===== src/rtl/i2s_master_core_if.sv =====
// Parallel-side bundle of the I2S master: stereo tx/rx frames with
// valid/ready handshakes and sticky error flags.
interface i2s_master_core_if #(
  parameter int DW = 24
);
  logic [DW-1:0] tx_l;
  logic [DW-1:0] tx_r;
  logic          tx_valid;
  logic          tx_ready;
  logic [DW-1:0] rx_l;
  logic [DW-1:0] rx_r;
  logic          rx_valid;
  logic          rx_ready;
  logic          underrun;
  logic          overrun;
  logic          clr_err;

  modport master (
    output tx_l, tx_r, tx_valid,
    output rx_ready, clr_err,
    input  tx_ready, rx_l, rx_r,
    input  rx_valid, underrun, overrun
  );

  modport slave (
    input  tx_l, tx_r, tx_valid,
    input  rx_ready, clr_err,
    output tx_ready, rx_l, rx_r,
    output rx_valid, underrun, overrun
  );
endinterface


===== src/rtl/i2s_master_core.sv =====
// I2S master transceiver: derives sclk/lrclk from mclk, serialises
// stereo tx frames and deserialises rx frames (I2S or left-justified).
module i2s_master_core #(
  parameter int DW       = 24,
  parameter int SLOT     = 32,
  parameter int MCLK_DIV = 4,
  parameter int JUSTIFY  = 0
) (
  input  logic i_mclk,
  input  logic i_rst,
  input  logic i_enable,
  output logic o_sclk,
  output logic o_lrclk,
  output logic o_dataout,
  input  logic i_datain,
  i2s_master_core_if.slave bus
);
  localparam int DVW = $clog2(MCLK_DIV);
  localparam int BW  = $clog2(2 * SLOT);
  localparam int IW  = $clog2(DW);

  localparam logic [DVW-1:0] DIV_LAST = DVW'(MCLK_DIV - 1);
  localparam logic [DVW-1:0] DIV_HALF = DVW'(MCLK_DIV / 2);
  localparam logic [BW-1:0]  BIT_LAST = BW'(2 * SLOT - 1);
  localparam logic [BW-1:0]  SLOT_B   = BW'(SLOT);
  localparam logic [BW-1:0]  DW_B     = BW'(DW);
  localparam logic [BW-1:0]  DW1_B    = BW'(DW - 1);
  localparam logic [BW-1:0]  K_FIRST  =
    (JUSTIFY != 0) ? '0 : BW'(1);

  logic [DVW-1:0] r_div;
  logic [BW-1:0]  r_bit;
  logic           r_run;
  logic           r_sclk;
  logic           r_lrclk;
  logic           r_dout;
  logic [DW-1:0]  r_hold_l;
  logic [DW-1:0]  r_hold_r;
  logic           r_hold_full;
  logic [DW-1:0]  r_txf_l;
  logic [DW-1:0]  r_txf_r;
  logic [DW-1:0]  r_rxs_l;
  logic [DW-1:0]  r_rxs_r;
  logic [DW-1:0]  r_rx_l;
  logic [DW-1:0]  r_rx_r;
  logic           r_rx_valid;
  logic           r_rx_done;
  logic           r_under;
  logic           r_over;

  logic           w_fall;
  logic           w_rise;
  logic           w_start;
  logic           w_xfer;
  logic           w_under_set;
  logic           w_over_set;
  logic [DVW-1:0] w_div_nx;
  logic [BW-1:0]  w_bit_nx;
  logic [BW-1:0]  w_k_nx;
  logic [BW-1:0]  w_kd_nx;
  logic [BW-1:0]  w_k_cur;
  logic [BW-1:0]  w_kd_cur;
  logic           w_ch_nx;
  logic           w_ch_cur;
  logic           w_dpos_nx;
  logic           w_dpos_cur;
  logic [IW-1:0]  w_idx;
  logic [DW-1:0]  w_src_l;
  logic [DW-1:0]  w_src_r;
  logic [DW-1:0]  w_txf_l;
  logic [DW-1:0]  w_txf_r;
  logic [DW-1:0]  w_word;
  logic           w_dout_nx;

  always_comb begin
    // First enabled cycle is forced to be a fall tick at bit 0.
    w_fall   = i_enable && (!r_run || r_div == DIV_LAST);
    w_rise   = i_enable && r_run &&
               (r_div == DIV_HALF - 1'b1);
    w_div_nx = w_fall ? '0 : r_div + 1'b1;
    w_bit_nx = r_bit;
    if (w_fall)
      w_bit_nx = (!r_run || r_bit == BIT_LAST) ?
                 '0 : r_bit + 1'b1;
    w_start  = w_fall && (w_bit_nx == '0);

    w_ch_nx    = w_bit_nx >= SLOT_B;
    w_k_nx     = w_ch_nx ? w_bit_nx - SLOT_B : w_bit_nx;
    w_kd_nx    = w_k_nx - K_FIRST;
    w_dpos_nx  = w_kd_nx < DW_B;
    w_ch_cur   = r_bit >= SLOT_B;
    w_k_cur    = w_ch_cur ? r_bit - SLOT_B : r_bit;
    w_kd_cur   = w_k_cur - K_FIRST;
    w_dpos_cur = w_kd_cur < DW_B;

    w_xfer  = bus.tx_valid && !r_hold_full;
    w_src_l = '0;
    w_src_r = '0;
    if (r_hold_full) begin
      w_src_l = r_hold_l;
      w_src_r = r_hold_r;
    end else if (w_xfer) begin
      w_src_l = bus.tx_l;
      w_src_r = bus.tx_r;
    end
    w_under_set = w_start && !r_hold_full && !w_xfer;

    w_txf_l   = w_start ? w_src_l : r_txf_l;
    w_txf_r   = w_start ? w_src_r : r_txf_r;
    w_word    = w_ch_nx ? w_txf_r : w_txf_l;
    w_idx     = IW'(DW1_B - w_kd_nx);
    w_dout_nx = w_dpos_nx && w_word[w_idx];

    w_over_set = r_rx_done && r_rx_valid && !bus.rx_ready;
  end

  always_ff @(posedge i_mclk or negedge i_rst) begin
    if (!i_rst) begin
      r_div       <= '0;
      r_bit       <= '0;
      r_run       <= 1'b0;
      r_sclk      <= 1'b0;
      r_lrclk     <= 1'b0;
      r_dout      <= 1'b0;
      r_hold_l    <= '0;
      r_hold_r    <= '0;
      r_hold_full <= 1'b0;
      r_txf_l     <= '0;
      r_txf_r     <= '0;
      r_rxs_l     <= '0;
      r_rxs_r     <= '0;
      r_rx_l      <= '0;
      r_rx_r      <= '0;
      r_rx_valid  <= 1'b0;
      r_rx_done   <= 1'b0;
      r_under     <= 1'b0;
      r_over      <= 1'b0;
    end else begin
      r_run <= i_enable;
      if (!i_enable) begin
        r_div   <= '0;
        r_bit   <= '0;
        r_sclk  <= 1'b0;
        r_lrclk <= 1'b0;
        r_dout  <= 1'b0;
      end else begin
        r_div  <= w_div_nx;
        r_bit  <= w_bit_nx;
        r_sclk <= w_div_nx >= DIV_HALF;
        if (w_fall) begin
          r_lrclk <= w_ch_nx;
          r_dout  <= w_dout_nx;
        end
      end

      if (w_start) begin
        r_txf_l     <= w_src_l;
        r_txf_r     <= w_src_r;
        r_hold_full <= 1'b0;
      end else if (w_xfer) begin
        r_hold_l    <= bus.tx_l;
        r_hold_r    <= bus.tx_r;
        r_hold_full <= 1'b1;
      end

      if (w_rise && w_dpos_cur) begin
        if (w_ch_cur)
          r_rxs_r <= {r_rxs_r[DW-2:0], i_datain};
        else
          r_rxs_l <= {r_rxs_l[DW-2:0], i_datain};
      end
      r_rx_done <= w_rise && w_ch_cur &&
                   (w_kd_cur == DW1_B);

      if (r_rx_done) begin
        r_rx_l     <= r_rxs_l;
        r_rx_r     <= r_rxs_r;
        r_rx_valid <= 1'b1;
      end else if (bus.rx_ready) begin
        r_rx_valid <= 1'b0;
      end

      if (w_under_set)      r_under <= 1'b1;
      else if (bus.clr_err) r_under <= 1'b0;
      if (w_over_set)       r_over  <= 1'b1;
      else if (bus.clr_err) r_over  <= 1'b0;
    end
  end

  assign o_sclk       = r_sclk;
  assign o_lrclk      = r_lrclk;
  assign o_dataout    = r_dout;
  assign bus.tx_ready = !r_hold_full;
  assign bus.rx_l     = r_rx_l;
  assign bus.rx_r     = r_rx_r;
  assign bus.rx_valid = r_rx_valid;
  assign bus.underrun = r_under;
  assign bus.overrun  = r_over;
endmodule


===== src/flat_wrapper.sv =====
// flat-port wrapper written by rule: the top's interface ports become plain ports
module i2s_master_core_flat 
#(
  parameter int DW       = 24,
  parameter int SLOT     = 32,
  parameter int MCLK_DIV = 4,
  parameter int JUSTIFY  = 0
)
  (i_mclk, i_rst, i_enable, o_sclk, o_lrclk, o_dataout, i_datain, bus_tx_l, bus_tx_r, bus_tx_valid, bus_rx_ready, bus_clr_err, bus_tx_ready, bus_rx_l, bus_rx_r, bus_rx_valid, bus_underrun, bus_overrun);
  i2s_master_core_if #(.DW(DW)) bus_i ();
  input  logic i_mclk;
  input  logic i_rst;
  input  logic i_enable;
  output logic o_sclk;
  output logic o_lrclk;
  output logic o_dataout;
  input  logic i_datain;
  input wire logic [$bits(bus_i.tx_l)-1:0] bus_tx_l;
  input wire logic [$bits(bus_i.tx_r)-1:0] bus_tx_r;
  input wire logic [$bits(bus_i.tx_valid)-1:0] bus_tx_valid;
  input wire logic [$bits(bus_i.rx_ready)-1:0] bus_rx_ready;
  input wire logic [$bits(bus_i.clr_err)-1:0] bus_clr_err;
  output wire logic [$bits(bus_i.tx_ready)-1:0] bus_tx_ready;
  output wire logic [$bits(bus_i.rx_l)-1:0] bus_rx_l;
  output wire logic [$bits(bus_i.rx_r)-1:0] bus_rx_r;
  output wire logic [$bits(bus_i.rx_valid)-1:0] bus_rx_valid;
  output wire logic [$bits(bus_i.underrun)-1:0] bus_underrun;
  output wire logic [$bits(bus_i.overrun)-1:0] bus_overrun;
  assign bus_i.tx_l = bus_tx_l;
  assign bus_i.tx_r = bus_tx_r;
  assign bus_i.tx_valid = bus_tx_valid;
  assign bus_i.rx_ready = bus_rx_ready;
  assign bus_i.clr_err = bus_clr_err;
  assign bus_tx_ready = bus_i.tx_ready;
  assign bus_rx_l = bus_i.rx_l;
  assign bus_rx_r = bus_i.rx_r;
  assign bus_rx_valid = bus_i.rx_valid;
  assign bus_underrun = bus_i.underrun;
  assign bus_overrun = bus_i.overrun;
  i2s_master_core #(.DW(DW), .SLOT(SLOT), .MCLK_DIV(MCLK_DIV), .JUSTIFY(JUSTIFY)) u_core (.i_mclk(i_mclk), .i_rst(i_rst), .i_enable(i_enable), .o_sclk(o_sclk), .o_lrclk(o_lrclk), .o_dataout(o_dataout), .i_datain(i_datain), .bus(bus_i));
endmodule

===== config.mk =====
export PLATFORM = asap7
export DESIGN_NAME = i2s_master_core_flat
export DESIGN_NICKNAME = d
export VERILOG_FILES = /design/src/rtl/i2s_master_core_if.sv /design/src/rtl/i2s_master_core.sv /design/src/flat_wrapper.sv
export SDC_FILE = /design/constraint.sdc
export NUM_CORES = 1
export LEC_CHECK = 0
export BUFFER_PORTS_ARGS = -buffer_cell BUFx2_ASAP7_75t_R
export CAP_MARGIN = 5
export CORE_UTILIZATION = 45
export CORNER = BC
export CTS_BUF_LIST = BUFx8_ASAP7_75t_R
export DETAILED_ROUTE_END_ITERATION = 16
export PLACE_DENSITY = 0.62
export SYNTH_ARGS = -nofsm -noshare
export SYNTH_HDL_FRONTEND = slang
export SYNTH_SLANG_ARGS = --single-unit

===== constraint.sdc =====
# times in ps, capacitances in fF
create_clock -name i_mclk -period 641 [get_ports i_mclk]
set_clock_uncertainty 10 [all_clocks]
set_input_delay 32.05 -clock i_mclk [delete_from_list [all_inputs] [get_ports i_mclk]]
set_output_delay 32.05 -clock i_mclk [all_outputs]
set_load 5 [all_outputs]

==> qor.csv, run 1 <==
metric;value;unit
Synth async-reset ratio;100;%
GRT Total Usage;8.30;%
first-pass GRT wire length;4.54;mm
Period Utilization, post-route;73.2;%
PwrDens;6090;nW/µm²
Routed Wire Length;2.79;mm
M4 usage;1.93;%
Clock Sinks;208;
largest net degree at the start of global routing;115;
core footprint;322;µm²
Distinct cells, synth;37;
Final min period;469;ps
Die X-Extent;20.2;µm
Slew @ Worst Pin;270;ps
Via density;6.40;
Core Rows;66;
routed length per instance;1.76;µm
Clk Latency, worst-skew pair;61;ps
H-tree levels;1;
Post-DP HPWL;1.78;mm
sw power;318;µW
Primary FF master, synth;DFFASRHQNx1;
nets@finish;1496;
global route overflow;0;
flops & latches, synth;208;
post-detailed-route count of antenna-violating nets;0;
CTS tree;done;
Seq/Total Area, Yosys;53.1;%
Die Footprint;407;µm²
number of global-route vias before repair;9303;
fmax;2130;MHz
Syn Inst Count;1013;
io pins;110;
MaxCap Viol Count;0;
Int Pwr;783;µW
outcome;finished, violations left;
postcts setup bufs;0;
critical path startpoint category;register;
number of DRC markers in iteration 0;296;
Most Used Layer, Global Route;M2;
clock tree buffer depth;3;
Mapped Avg Cell Area;0.147;µm²
Synth Cell Area;148;µm²
final core utilization;56.1;%
cts bufs inserted;25;
Final TNS setup;0;ps
worst endpoint required time;677;ps
M3 Use GR;17.1;%
worst vdd ir;1.69;mV
Crit. End Element;register;
n_diodes;0;
fillers;1785;
Clk pwr share;36.3;%
Leak;86.1;nW
share of cells above drive strength 1;33.7;%
Setup CP Type;reg2reg;
CP max FO;66;
clock-pin slew on the worst setup and hold paths;11;ps
die height;20.2;µm
gpl congestion;0.538;
CP Data Arrival Time;506;ps
root buf cell;BUFx8;
RSZ-0062 raised after global routing;no;
Ys Warns;1;
Starting Density;46.1;%
PortBufs;109;
Flop pwr share;42.4;%
via count;10200;
failing checks;hold timing;
Hold Crit Class;in2async;
Max Slew Vio Count;0;
drt pass-1 iters;4;
area grow syn2layout;21.9;%
GR Layer Usage M2;19.7;%
DRC;0;
final hold vios;2;
Logic pwr share;21.4;%
Sw Ratio;28.9;%
Fin Hold WS;-3.05;ps
Worst slew margin;15.7;%
Setup-failing EPs final;0;
[flip-flops by register name, summed over array words and instances, names as in the netlist, 2 cells and up]
register / flops
u_core.r_txf_r: 24
u_core.r_rxs_l: 24
u_core.r_div: 2
u_core.r_hold_l: 24
u_core.r_hold_r: 24
u_core.bus.rx_l: 24
u_core.bus.rx_r: 24
u_core.r_txf_l: 24
u_core.r_bit: 6
u_core.r_rxs_r: 24
[logic make-up (layout without fill, tap and decap cells)]
logic type | Yosys count | in the layout | synth area share (%)
AO/OA/AOI/OAI | 348 | 348 | 25.1
XOR/XNOR | 7 | 7 | 0.756
buffers and inverters | 261 | 497 | 9.56
flip-flops | 208 | 208 | 53.1
other | 1 | 208 | 0.0295
AND/OR/NAND/NOR | 188 | 188 | 11.5
[through the flow]
stage	hold WS (ps)	power, mW	cell area, µm²	std cells	setup slack, ps
finish	-3.05	1.10	181	1588	172
global route	0.191	1.14	181	1588	164
CTS	0.00187	1.11	181	1587	194
detailed placement	28.4	0.670	164	1399	210
global placement	28.5	0.669	164	1399	216
floorplan	5.15	0.633	158	1220	326
[critical path: stages, from the launching register on]
cell and delay (ps):
DFFASRHQNx1 94, OAI21x1 65, NAND2x2 70, AND2x2 90, NOR2x1 21, AO21x1 16
BUFx2 14
[power groups by stage]
| stage | logic (mW) | clock network, mW | registers (mW) |
|---|---|---|---|
| after global routing | 0.248 | 0.421 | 0.469 |
| final | 0.235 | 0.400 | 0.466 |
| after CTS | 0.234 | 0.405 | 0.466 |
| after global placement | 0.195 | 0 | 0.474 |
| after floorplan | 0.165 | 0 | 0.467 |
| after detailed placement | 0.196 | 0 | 0.474 |
[area by class of cell]
cell class,instances,area [µm²],share of cell area [%]
Clock buffer,32,5.60,3.09
Clock inverter,10,0.510,0.282
Inverter,194,8.49,4.69
Multi-Input combinational cell,543,55.4,30.6
Sequential cell,208,78.8,43.6
Tap cell,132,3.85,2.13
Tie cell,208,9.10,5.03
Timing Repair Buffer,261,19.2,10.6
[synth_stat cells, types with 5 or more instances]
master       number  share of area (%)
OAI21x1           8               0.63
NOR2x1           51                3.0
AND2x2           15               0.88
BUFx3             5               0.29
OA211x2          15                1.2
INVx1           194                5.7
DFFASRHQNx1     208                 53
OA21x2          146                 10
AO221x1          34                3.3
BUFx2            55                2.7
AND3x1           18                1.1
AOI22x1           6               0.59
AOI21x1          11               0.86
BUFx6f            5               0.49
XNOR2x2           5               0.54
NAND2x1          76                4.5
AO21x1          110                6.5
OR3x1            12               0.71
[layout by cell type, fill, tap and decap left out, drive strengths merged, types with 18 or more instances in the layout]
cell / n
TIEHI: 208
OA21: 146
NAND2: 77
AO21: 110
AO221: 34
BUF: 293
AND3: 18
NOR2: 52
INV: 204
DFFASRHQN: 208
[final timing paths]
path | from | endpoint | slack (ps) | cells after the start
max in group asynchronous | i_rst | u_core.r_rx_done$_DFF_PN0_ | 476 | 3
min in group i_mclk | bus_tx_r[13] | u_core.r_txf_r[13]$_DFF_PN0_ | 2 | 4
worst min register to register | u_core.r_txf_l[16]$_DFF_PN0_ | u_core.r_txf_l[16]$_DFF_PN0_ | 29 | 1
worst max register to register | u_core.r_bit[5]$_DFF_PN0_ | u_core.r_hold_r[15]$_DFFE_PN0P_ | 172 | 6
worst max-delay path | u_core.r_bit[5]$_DFF_PN0_ | u_core.r_hold_r[15]$_DFFE_PN0P_ | 172 | 6
worst min-delay path | i_rst | u_core.bus.rx_l[8]$_DFFE_PN0P_ | -3 | 2
[repair_timing]
action | CTS | global route
hold endpoints to repair | 132 | 1
resized for setup | 0 | 0
hold buffers | 146 | 1
[metal layers]
layer	up-vias	wire, µm	part of all wire [%]
M2	5707	1110	40
M5	0	85	3.0
M3	420	1390	50
M1	3957	-	-
M6	0	0	0
M4	87	203	7.3
M7	-	0	0
Power figures use the tool's default switching activity.
==> run 2, diff against run 1 <==
- PLACE_DENSITY: 0.62 -> 0.65
- clock period: 641 -> 380 ps (I/O delays scaled with it)
==> qor.csv, run 2 (synthesis results as in run 1) <==
metric;value;unit;change
n_diodes;0;;unchanged
gpl congestion;0.544;;+1.1%
post-detailed-route count of antenna-violating nets;0;;unchanged
CTS tree;done;;
Die Footprint;407;µm²;unchanged
Via density;6.26;;-2.2%
PwrDens;10100;nW/µm²;+66%
fmax;2710;MHz;+27%
critical path startpoint category;register;;
final hold vios;0;;-2
Final TNS setup;0;ps;unchanged
Clock Sinks;208;;unchanged
M3 wire len;1.46;mm;+4.9%
commonest non-fill, non-tap cell in the layout;BUFx2;;
Placed Cells;1418;;+1.4%
Hold Crit Class;in2async;;
CP max FO;47;;-29%
setup ws final;11.4;ps;-160 ps
root buf cell;BUFx8;;
outcome;complete, no violations;;
Max Slew Vio Count;0;;unchanged
RSZ-0062 raised after global routing;no;;
routed length per instance;1.72;µm;-1.9%
Die X-Extent;20.2;µm;unchanged
drt pass-1 iters;6;;+2
Max Used Layer;M5;;
number of DRC markers in iteration 0;242;;-18%
number of global-route vias before repair;9971;;+7.2%
WL M4;216;µm;+6.4%
share of cells above drive strength 1;37.7;%;+4.0 points
io pins;110;;unchanged
most frequent cells in the layout;BUFx2, DFFASRHQNx1, TIEHIx1;;
CP Data Arrival Time;408;ps;-98 ps
die height;20.2;µm;unchanged
Starting Density;46.1;%;unchanged
area grow syn2layout;27.1;%;
PortBufs;109;;unchanged
worst vdd ir;3.18;mV;+88%
core footprint;322;µm²;unchanged
Worst slew margin;57.2;%;+42 points
cts bufs inserted;25;;unchanged
Non-Filler Instances;1680;;+5.8%
Crit. End Element;register;;
Slew @ Worst Pin;137;ps;-133 ps
Routed M2 length;1.12;mm;+0.72%
GRT Total Usage;8.70;%;+0.40 points
Leak;92.5;nW;+7.5%
worst endpoint required time;419;ps;-258 ps
Setup CP Type;reg2reg;;
Post-DP HPWL;1.92;mm;+7.4%
Final min period;369;ps;-101 ps
DRC;0;;unchanged
MaxCap Viol Count;0;;unchanged
largest net degree at the start of global routing;68;;-41%
post-CTS sizing;0;;unchanged
placed inst area;166;µm²;+1.2%
postcts setup bufs;0;;unchanged
pre-CTS setup slack;40.9;ps;-169 ps
Pwr Total;1.90;mW;+73%
Setup-failing EPs final;0;;unchanged
Post-CTS Hold Fix Bufs;217;;+49%
via count;10500;;+3.4%
first-pass GRT wire length;4.79;mm;+5.5%
Clk Latency, worst-skew pair;64;ps;+3 ps
fin area;189;µm²;+4.2%
clock tree buffer depth;3;;unchanged
nets@finish;1586;;+6.0%
Period Utilization, post-route;97.0;%;+24 points
Core Rows;66;;unchanged
H-tree levels;1;;unchanged
global route overflow;0;;unchanged
Routed Wire Length;2.89;mm;+3.8%
clock-pin slew on the worst setup and hold paths;12;ps;about the same
[run 2: cell count changes in the layout (fill, tap and decap cells not counted), sizes merged]
cell  delta
INV      +1
BUF     +91
[run 2: area by class of cell]
cell class	count	area (µm²)
Fill cell	1811	134
Sequential cell	208	78.8
Multi-Input combinational cell	543	55.4
Timing Repair Buffer	351	26.6
Tie cell	208	9.10
Inverter	194	8.49
Clock buffer	33	5.77
Tap cell	132	3.85
Clock inverter	11	0.642
[run 2: critical path: stages (launching register included)]
cell and delay [ps]:
DFFASRHQNx1 60, OR5x1 42, OAI21x1 24, AND2x4 21, BUFx6f 18, NOR2x2 33
OA211x2 31, AO21x1 16, OA211x2 25, NOR2x1 8, AO221x1 19, AO32x1 19
[run 2: layer usage]
| layer | global-route usage [%] | up-vias |
|---|---|---|
| M7 | 0 | - |
| M6 | 0 | 0 |
| M5 | 2.01 | 0 |
| M4 | 1.90 | 92 |
| M3 | 18.1 | 475 |
| M2 | 20.6 | 5815 |
| M1 | - | 4139 |
[run 2: where the power goes]
part	total, mW	switching [mW]	internal, mW
registers	0.786	0.0611	0.725
clock network	0.696	0.297	0.399
logic	0.419	0.193	0.226
total	1.90	0.552	1.35
[run 2: path summary, 6_finish.rpt]
check                                              from                              end  slack [ps]  cells after the start
max                           u_core.r_bit[1]$_DFF_PN0_     u_core.o_dataout$_DFFE_PN0P_          11                     11
min                                               i_rst        u_core.r_div[1]$_DFF_PN0_         0.5                      5
max reg2reg                   u_core.r_bit[1]$_DFF_PN0_     u_core.o_dataout$_DFFE_PN0P_          11                     11
min reg2reg                u_core.r_txf_l[21]$_DFF_PN0_     u_core.r_txf_l[21]$_DFF_PN0_          29                      1
max in group asynchronous                         i_rst  u_core.r_hold_r[10]$_DFFE_PN0P_         262                      6
min in group i_mclk                         bus_tx_l[3]      u_core.r_txf_l[3]$_DFF_PN0_           2                      6
[run 2: stage by stage]
stage,hold WS [ps],utilization [%]
after floorplan,-7.90,-
after global placement,23.2,51.5
after detailed placement,23.3,51.5
after CTS,0.694,58.4
after global routing,2.11,58.5
final,0.497,58.5
==> run 3, diff against run 2 <==
- RECOVER_POWER: unset -> 100
==> qor.csv, run 3 (synthesis results as in run 1) <==
metric;value;unit;change
Register Area;78.8;µm²;unchanged
first-pass GRT wire length;4.79;mm;unchanged
post-detailed-route count of antenna-violating nets;0;;unchanged
nets@finish;1586;;unchanged
Hold Crit Class;in2reg;;
n_diodes;0;;unchanged
Fin Hold WS;1.99;ps;+1.49 ps
outcome;complete, no violations;;
reg2reg setup slack;13;ps;+2 ps
Pwr Total;1.90;mW;about the same
CP Data Arrival Time;406;ps;-2 ps
root buf cell;BUFx8;;
routed length per instance;1.73;µm;+0.21%
H-tree levels;1;;unchanged
commonest non-fill, non-tap cell in the layout;BUFx2;;
Die X-Extent;20.2;µm;unchanged
Clock Sinks;208;;unchanged
Final TNS setup;0;ps;unchanged
CP most frequent cell;OA211x2;;
fillers;1820;;+0.50%
PwrDens;10100;nW/µm²;+0.23%
setup ws final;13.2;ps;+1.79 ps
core footprint;322;µm²;unchanged
crit path from;u_core.r_bit[1]$_DFF_PN0_;;
Setup-failing EPs final;0;;unchanged
CTS tree;done;;
Setup CP Type;reg2reg;;
slowest CP cell;DFFASRHQNx1;;
Crit. End Element;register;;
placed inst area;166;µm²;unchanged
CP max FO;47;;unchanged
Clk Latency, worst-skew pair;64;ps;about the same
Post-DP HPWL;1.92;mm;unchanged
WP buf/inv;1;;unchanged
number of global-route vias before repair;9971;;unchanged
postcts setup bufs;0;;unchanged
most frequent cells in the layout;BUFx2, DFFASRHQNx1, TIEHIx1;;
global route overflow;0;;unchanged
Die Footprint;407;µm²;unchanged
cts bufs inserted;25;;unchanged
drt pass-1 iters;6;;unchanged
worst endpoint required time;419;ps;about the same
die height;20.2;µm;unchanged
Starting Density;46.1;%;unchanged
fin area;188;µm²;-0.32%
Leak;91.5;nW;-1.1%
Slew @ Worst Pin;215;ps;+77.6 ps
FF-to-FF Start;u_core.r_bit[1]$_DFF_PN0_;;
multi-input logic area;55.4;µm²;unchanged
Core Rows;66;;unchanged
PortBufs;109;;unchanged
share of cells above drive strength 1;37.7;%;unchanged
critical path startpoint category;register;;
gpl congestion;0.544;;unchanged
CP cell instances;OR5x1, OAI21x1, AND2x4, BUFx6f, NOR2x2, OA211x2, AO21x1, OA211x2, NOR2x1, AO221x1, AO32x1;;
RSZ-0062 raised after global routing;no;;
worst vdd ir;3.13;mV;-1.7%
Via density;6.32;;+0.87%
cell family with most CP delay;compound AO/OA/AOI/OAI gates;;
min-delay src;bus_tx_l[3];;
via count;10600;;+0.87%
fmax;2730;MHz;+0.49%
Worst slew margin;32.9;%;-24 points
largest net degree at the start of global routing;68;;unchanged
clock tree buffer depth;3;;unchanged
number of DRC markers in iteration 0;255;;+5.4%
Routed Wire Length;2.90;mm;+0.21%
clock-pin slew on the worst setup and hold paths;12;ps;about the same
final hold vios;0;;unchanged
Final min period;367;ps;-1.79 ps
Max stage delay on crit path;60;ps;about the same
GRT Total Usage;8.70;%;unchanged
area grow syn2layout;26.7;%;
DRC;0;;unchanged
MaxCap Viol Count;0;;unchanged
io pins;110;;unchanged
pre-CTS setup slack;40.9;ps;unchanged
Max Slew Vio Count;0;;unchanged
Period Utilization, post-route;96.5;%;-0.47 points
run 3: cell count changes in the layout (fill, tap and decap cells not counted):
cell     delta
BUFx6f      -3
BUFx16f     -1
BUFx2      +14
BUFx3      -10
run 3: worst reg2reg max path: cells and delay by family (launching register included):
| kind | cells | stage delay [ps] |
|---|---|---|
| buffers and inverters | 1 | 19 |
| AO/OA/AOI/OAI | 6 | 134 |
| AND/OR/NAND/NOR | 4 | 131 |
| flip-flops | 1 | 60 |
run 3: final timing paths:
check / end / cells past startpoint
worst max-delay path: u_core.o_dataout$_DFFE_PN0P_ / 11
worst min-delay path: u_core.r_txf_l[3]$_DFF_PN0_ / 6
worst max register to register: u_core.o_dataout$_DFFE_PN0P_ / 11
worst min register to register: u_core.r_txf_l[21]$_DFF_PN0_ / 1
max in group asynchronous: u_core.r_hold_r[10]$_DFFE_PN0P_ / 6
min in group asynchronous: u_core.r_hold_l[15]$_DFFE_PN0P_ / 5
run 3: layer usage:
metal / track usage, % / vias up / wire, µm
M2: 20.6 / 5890 / 1120
M4: 1.90 / 91 / 222
M1: - / 4139 / -
M5: 2.01 / 0 / 101
M6: 0 / 0 / 0
M3: 18.1 / 493 / 1450
M7: 0 / - / 0
run 3: layout make-up:
| class | instances | share of cell area, % |
|---|---|---|
| Sequential cell | 208 | 41.9 |
| Multi-Input combinational cell | 543 | 29.5 |
| Timing Repair Buffer | 351 | 13.8 |
| Tie cell | 208 | 4.84 |
| Inverter | 194 | 4.51 |
| Clock buffer | 33 | 3.07 |
| Tap cell | 132 | 2.05 |
| Clock inverter | 11 | 0.341 |
run 3: repair_timing:
item                                   in CTS  in global routing
endpoints found under the hold margin     179                  0
hold buffers                              217                  0
gates resized for setup                     0                  0
run 3: through the flow:
stage	utilization [%]	std cells
after floorplan	-	1220
after global placement	51.5	1418
after detailed placement	51.5	1418
after CTS	58.4	1679
after global routing	58.3	1680
final	58.3	1680
run 3: power by group:
part / leakage (nW) / switching [mW] / internal [mW]
Combinational: 63.6 / 0.193 / 0.224
Clock: 5.38 / 0.298 / 0.399
Sequential: 22.6 / 0.0611 / 0.725
